`src/rtl/sum_frame_accumulator.sv`:
```
// rtl/sum_frame_accumulator.sv - frames a stream of adder sums into total/peak/count/saturation results
//
// Ports:
//   clk, rst_n            clock (rising edge), synchronous active-low reset
//   in_valid, in_data     incoming unsigned sum samples (IN_W bits)
//   in_ready              high whenever no result is pending
//   frame_len             samples per frame, sampled at the first beat (0 means 1)
//   flush                 closes the current frame early
//   out_valid, out_ready  result handshake
//   out_total             saturated frame sum (ACC_W bits)
//   out_peak              largest sample of the frame
//   out_count             number of samples in the frame
//   out_sat               accumulator clipped at least once during the frame
`timescale 1ns/1ps
module sum_frame_accumulator #(
  parameter int IN_W  = 15,
  parameter int ACC_W = 24,
  parameter int LEN_W = 8
) (
  input  logic             clk,
  input  logic             rst_n,
  input  logic             in_valid,
  input  logic [IN_W-1:0]  in_data,
  output logic             in_ready,
  input  logic [LEN_W-1:0] frame_len,
  input  logic             flush,
  output logic             out_valid,
  input  logic             out_ready,
  output logic [ACC_W-1:0] out_total,
  output logic [IN_W-1:0]  out_peak,
  output logic [LEN_W-1:0] out_count,
  output logic             out_sat
);

  localparam logic [1:0] S_IDLE  = 2'd0;
  localparam logic [1:0] S_ACCUM = 2'd1;
  localparam logic [1:0] S_HOLD  = 2'd2;

  localparam logic [ACC_W-1:0] ACC_MAX = '1;

  logic [1:0]       state;
  logic [ACC_W-1:0] acc;
  logic [IN_W-1:0]  peak;
  logic [LEN_W-1:0] cnt;
  logic [LEN_W-1:0] len_q;
  logic             sat;

  logic             beat;
  logic [ACC_W:0]   sum_wide;
  logic             clip;
  logic [ACC_W-1:0] acc_sum;
  logic [ACC_W-1:0] data_ext;
  logic [IN_W-1:0]  peak_max;
  logic [LEN_W-1:0] cnt_inc;
  logic [LEN_W-1:0] len_eff;

  assign in_ready = (state != S_HOLD);
  assign beat     = in_valid && in_ready;

  // One extra bit of headroom so the carry out tells us the sum clipped.
  assign sum_wide = {1'b0, acc} + {{(ACC_W + 1 - IN_W){1'b0}}, in_data};
  assign clip     = sum_wide[ACC_W];
  assign acc_sum  = clip ? ACC_MAX : sum_wide[ACC_W-1:0];
  assign data_ext = {{(ACC_W - IN_W){1'b0}}, in_data};
  assign peak_max = (in_data > peak) ? in_data : peak;
  assign cnt_inc  = cnt + LEN_W'(1);
  assign len_eff  = (frame_len == '0) ? LEN_W'(1) : frame_len;

  always_ff @(posedge clk) begin
    if (!rst_n) begin
      state     <= S_IDLE;
      acc       <= '0;
      peak      <= '0;
      cnt       <= '0;
      len_q     <= '0;
      sat       <= 1'b0;
      out_valid <= 1'b0;
      out_total <= '0;
      out_peak  <= '0;
      out_count <= '0;
      out_sat   <= 1'b0;
    end else begin
      case (state)
        S_IDLE: begin
          if (beat) begin
            len_q <= len_eff;
            acc   <= data_ext;
            peak  <= in_data;
            cnt   <= LEN_W'(1);
            sat   <= 1'b0;
            state <= ((len_eff == LEN_W'(1)) || flush) ? S_HOLD : S_ACCUM;
          end
        end
        S_ACCUM: begin
          if (beat) begin
            acc  <= acc_sum;
            sat  <= sat | clip;
            peak <= peak_max;
            cnt  <= cnt_inc;
            // A flush coincident with a beat still includes that beat.
            if ((cnt_inc == len_q) || flush) begin
              state <= S_HOLD;
            end
          end else if (flush) begin
            state <= S_HOLD;
          end
        end
        S_HOLD: begin
          // First HOLD cycle publishes the frame; the result is then held
          // until the consumer takes it.
          if (!out_valid) begin
            out_total <= acc;
            out_peak  <= peak;
            out_count <= cnt;
            out_sat   <= sat;
            out_valid <= 1'b1;
          end else if (out_ready) begin
            out_valid <= 1'b0;
            state     <= S_IDLE;
            acc       <= '0;
            peak      <= '0;
            cnt       <= '0;
            sat       <= 1'b0;
          end
        end
        default: state <= S_IDLE;
      endcase
    end
  end

endmodule

```
`config.mk`:
```
export PLATFORM = ihp-sg13g2
export DESIGN_NAME = sum_frame_accumulator
export DESIGN_NICKNAME = d
export VERILOG_FILES = /design/src/rtl/sum_frame_accumulator.sv
export SDC_FILE = /design/constraint.sdc
export NUM_CORES = 1
export LEC_CHECK = 0
export BUFFER_PORTS_ARGS = -buffer_cell sg13g2_buf_4
export CELL_PAD_IN_SITES_DETAIL_PLACEMENT = 1
export CELL_PAD_IN_SITES_GLOBAL_PLACEMENT = 1
export CORE_UTILIZATION = 40
export DETAILED_ROUTE_END_ITERATION = 7
export PLACE_DENSITY_LB_ADDON = 0.1
export SLEW_MARGIN = 20
export SYNTH_ARGS = -nofsm -noshare
export SYNTH_HDL_FRONTEND = slang
export SYNTH_SLANG_ARGS = --single-unit
```
`constraint.sdc`:
```
create_clock -name clk -period 1.5 [get_ports clk]
set_input_delay 0.225 -clock clk [delete_from_list [all_inputs] [get_ports clk]]
set_output_delay 0.225 -clock clk [all_outputs]
set_load 0.1 [all_outputs]
```
======== Word-level counts from Yosys, hierarchy flattened ========
Cells that the tools add are included.
operators by class
  shifts and indexed selects .............. 0
  reductions and logical operators ........ 11
  bitwise operators ....................... 2
  magnitude comparators ................... 1
  multiply operators ...................... 0
  equality and inequality tests ........... 12
  add/subtract/negate cells ............... 2
  div/mod/pow operators ................... 0
  multiplexer cells ....................... 33
operator list
  cell                                                                    count
  24-bit two-way mux                                                      5
  15-bit two-way mux                                                      5
  24-bit case mux with 3 select lines                                     1
  15-bit case mux with 3 select lines                                     1
  8-bit two-way mux                                                       5
  24-bit by 15-bit adder with 25-bit output                               1
  8-bit case mux with 3 select lines                                      1
  15-bit greater-than comparator                                          1
  2-bit two-way mux                                                       7
  2-bit inequality test (second input constant)                           6
  5-bit AND reduction                                                     2
  8-bit by 1-bit adder with 8-bit output (second input constant)          1
  8-bit by 1-bit equality test with 1-bit output (second input constant)  1
  8-bit equality test                                                     1
  8-bit logical NOT                                                       1
  1-bit two-way mux                                                       6
  3-bit inequality test (second input constant)                           2
  2-bit case mux with 3 select lines                                      1
  6-bit AND reduction                                                     1
  2-bit AND reduction                                                     2
  1-bit case mux with 3 select lines                                      1
  3-bit nonzero test                                                      1
  2-bit by 1-bit equality test with 1-bit output (second input constant)  1
  2-bit equality test (second input constant)                             1
  5 further kinds                                                         6
word-level totals
  input port bits ......................... 28
  bits in latches ......................... 0
  memory bits (writable) .................. 0
  logic and storage cells ................. 72
  memories ................................ 0
  bits in registers ....................... 107
  bits in read-only memories .............. 0

======== Depth between registers and ports, before layout ========
  word-level depth ........................ 7
  gate-level depth with buffers ........... 12

======== Worst setup path after synthesis ========
No wires, ideal clock.
  kind .................................... reg2reg
  start point ............................. register out_valid
  end point ............................... register peak[10]
  path slack .............................. -0.108 ns
  data arrival time ....................... 1.482 ns
  cell stages (with the launch flop) ...... 11
  required time ........................... 1.374 ns
  path through ............................ dfrbpq_1 buf_1 nand2_1 o21ai_1 buf_1 o21ai_1 nor3_1 a21oi_1 buf_1 or2_1 a21oi_1
between the ends
  cells in the longest elaborated chain, start to end .. 2
RTL lines
  item                                    RTL line  RTL
  start, declared                         27        output logic out_valid,
  start signal, assigned                  77        out_valid <= 1'b0;
  start signal, assigned                  116       out_valid <= 1'b1;
  start signal, assigned                  118       out_valid <= 1'b0;
  2-bit inequality test (no source line)  n/a
  6-bit AND reduction (no source line)    n/a
  end signal, assigned                    88        peak <= in_data;
  end signal, assigned                    98        peak <= peak_max;
  end, declared                           43        logic [IN_W-1:0] peak;
Every way passes these cells.
A chain may end at the register's enable or synchronous reset.

======== Worst setup path after layout ========
  start point ............................. register acc[12]
  end point ............................... register acc[2]
between the ends
  cells in the longest elaborated chain, start to end .. 4
RTL lines
  item                                       RTL line  RTL
  start, declared                            42        logic [ACC_W-1:0] acc;
  start signal, assigned                     87        acc <= data_ext;
  start signal, assigned                     96        acc <= acc_sum;
  24-bit by 15-bit adder with 25-bit output  61        assign sum_wide = {1'b0, acc} + {{(ACC_W + 1 - IN_W){1'b0}}, in_data};
  24-bit two-way mux                         63        assign acc_sum = clip ? ACC_MAX : sum_wide[ACC_W-1:0];
  24-bit two-way mux                         95        if (beat) begin
  24-bit case mux with 3 select lines        83        case (state)
Every way passes these cells. The select of a mux whose other input is x is not followed.

==> impl_metrics.py <==
metrics = {
    "status": {
        "status": "finished with violations",
        "violations": "max-fanout violations, negative setup slack",
    },
    "yosys": {
        "synth_cells": 858,
        "yosysWarnings": 1,
        "ys_types": 32,
        "synth_area_um2": 12100,
        "ys.flop_type": "dfrbpq_1",
        "syn_area_per_cell_um2": 14.1,
        "ys_seq_elements": 107,
        "ys_seq_area_share_pct": 43.3,
    },
    "placement": {
        "placedCellCount": 1199,
        "portBuffers": 77,
        "dp_slack_ns": -0.254,
        "detailed_place_hpwl_um": 24800,
        "place_congestion": 0.513,
    },
    "clock_network": {
        "clkSlewWorstSetupHoldPaths_ns": 0.03,
        "cts_buffer_depth": 2,
        "numCtsBuffers": 17,
        "cts_tree": "done",
        "htreeDepth": 4,
        "insertion_delay_ns": 0.30,
        "clock-root-buffer": "buf_8",
        "holdBufCountCts": 0,
        "cts_num_sinks": 107,
    },
    "critical_path": {
        "arrival_ns": 1.83,
        "r2r-end": "acc[2]",
        "required_ns": 1.69,
        "critical_path_class": "flip-flop to flip-flop",
        "r2r_cells": 12,
        "setup.worst_path.start": "acc[12]",
        "max_stage_delay_ns": 0.21,
        "critPathSlowestCell": "dfrbpq_1",
        "cp_max_fo": 5,
        "start_kind": "flip-flop",
        "timing.rr.start": "acc[12]",
        "critPathCaptureType": "flip-flop",
        "crit_path_end": "acc[2]",
        "crit_chain": "xor2_1, nand4_1, or2_1, nor2_2, a221oi_1, o21ai_1, buf_4, buf_8, buf_2, nor2_2, o21ai_1, and2_1",
        "worst-path-stages": 12,
        "r2r_slack_ns": -0.14,
        "crit_buf_inv": 3,
        "crit_family": "simple AND/OR/NAND/NOR gates",
    },
    "layout": {
        "diodes": 0,
        "final_cell_mix": "buf_1, nand2_1, o21ai_1",
        "drive_above_1_share_pct": 17.8,
        "final_cells": 1262,
        "synthToLayoutAreaGrowth_pct": 39.3,
        "final_common_cell": "buf_1",
        "num-nets-final": 1277,
    },
    "detailed_routing": {
        "dr.first_iter.drc_count": 347,
        "vias": 7058,
        "ant_nets": 0,
        "dr.pass1.iters": 4,
        "viasPerCell": 5.59,
        "post_drt_wl_per_cell_um": 25.5,
        "postRouteWirelength_um": 32200,
        "drc": 0,
    },
    "grt": {
        "antenna_found_initial": 0,
        "grt_overflow": 0,
        "grt_pass1_wl_um": 49600,
        "grt_pass1_vias": 7494,
        "grt_max_degree": 17,
        "grt.total_usage_pct": 9.65,
    },
    "floorplanning": {
        "die_area_um2": 43700,
        "core_area_um2": 29600,
        "start_util_pct": 41.0,
        "io_pins": 78,
        "fp-row-count": 45,
        "die_w_um": 209,
        "die_height_um": 209,
        "taps": 0,
    },
    "timing": {
        "setup_slack_ns": -0.141,
        "fin_skew_ns": 0.00546,
        "min_period_ns": 1.64,
        "rsz0062_at_grt": "yes",
        "fin_crit_sh_pct": 109,
        "slew_headroom_pct": 89.2,
        "drv_slew": 0,
        "drv_fanout": 1,
        "hold_violations": 0,
        "tightest_slew_ns": 0.270,
        "fmax_mhz": 609,
        "setup_viol": 23,
    },
    "pwr": {
        "power.leakage_nw": 758,
        "cellPowerDensity_nw_per_um2": 487,
        "peakVddDrop_mv": 8.07,
    },
    "hold_path": {
        "hold_class": "primary input to flip-flop",
        "hold_depth": 3,
    },
    "job": {
        "drv_cap": 0,
    },
}
sequential cells by signal, summed over array words and instances (netlist names):
name       flops
out_peak      15
cnt            8
sat            1
state          2
out_count      8
out_sat        1
peak          15
out_valid      1
acc           24
out_total     24
len_q          8
cells by family after synthesis:
family | share of synthesized area (%)
xor gates and xnor gates | 4.07
DFF | 43.3
and+or+nand+nor | 22.6
other | 0.0599
muxes | 1.35
buffers and inverters | 7.16
AOI/OAI and AO/OA | 21.5
worst min-delay path by stage:
stage | startpoint | to | slack [ns]
after global placement | out_total[3] | out_total[3] | 0.30
final | frame_len[5] | len_q[5] | 0.1
after CTS | frame_len[5] | len_q[5] | 0.07
after detailed placement | out_count[1] | out_count[1] | 0.30
after floorplan | sat | sat | 0.26
after global routing | frame_len[3] | len_q[3] | 0.07
per-layer routing:
layer   up-vias  track usage [%]  wire [um]
Metal3      113             14.8      13500
Metal2     3240             24.8      17700
Metal5        -                0          0
Metal1     3705                -          -
Metal4        0            0.211       1030
stage by stage:
step | util [%] | cell area (um^2) | setup TNS [ns] | hold slack [ns] | power, W
2_1_floorplan | - | 12900 | -0.0911 | 0.262 | 0.00496
4_1_cts | 55.5 | 16400 | -1.06 | 0.0722 | 0.00815
3_3_place_gp | 51.3 | 15200 | -5.78 | 0.302 | 0.00543
3_5_place_dp | 51.3 | 15200 | -6.79 | 0.302 | 0.00546
6_report | 57.1 | 16900 | -1.48 | 0.0960 | 0.00823
5_1_grt | 57.1 | 16900 | -5.33 | 0.0700 | 0.00852
tightest hold or removal path, stage by stage:
cell and delay (ns):
buf_4 0.06, nand2_1 0.03, a21oi_1 0.05
cell usage after synthesis (14+ instances only):
| cell | instances | area [um^2] |
|---|---|---|
| a22oi_1 | 14 | 152 |
| nor3_1 | 21 | 191 |
| or2_1 | 19 | 172 |
| a21oi_1 | 118 | 1070 |
| buf_1 | 50 | 363 |
| dfrbpq_1 | 107 | 5240 |
| nor2b_1 | 21 | 191 |
| o21ai_1 | 116 | 1050 |
| nand2_1 | 129 | 936 |
| a221oi_1 | 14 | 203 |
| xnor2_1 | 27 | 392 |
| nor2_1 | 57 | 414 |
| inv_1 | 29 | 158 |
| nand2b_1 | 20 | 181 |
| buf_2 | 24 | 218 |
final cells by class:
type | instances | area [um^2]
Clock buffer | 27 | 822
Tie cell | 107 | 777
Multi-Input combinational cell | 640 | 6310
Inverter | 29 | 160
Fill cell | 2123 | 12700
Sequential cell | 107 | 5260
Clock inverter | 5 | 27.2
Timing Repair Buffer | 347 | 3530
timing repair:
item                       in CTS  in global routing
setup buffers                  17                 17
pin swaps                      41                 64
resized for setup              46                 70
setup endpoints to repair      34                 43
power breakdown:
part | internal [W] | switching [W]
Sequential | 0.00404 | 0.0000694
Combinational | 0.000623 | 0.000887
Clock | 0.00168 | 0.000917
Power figures use the tool's default switching activity.
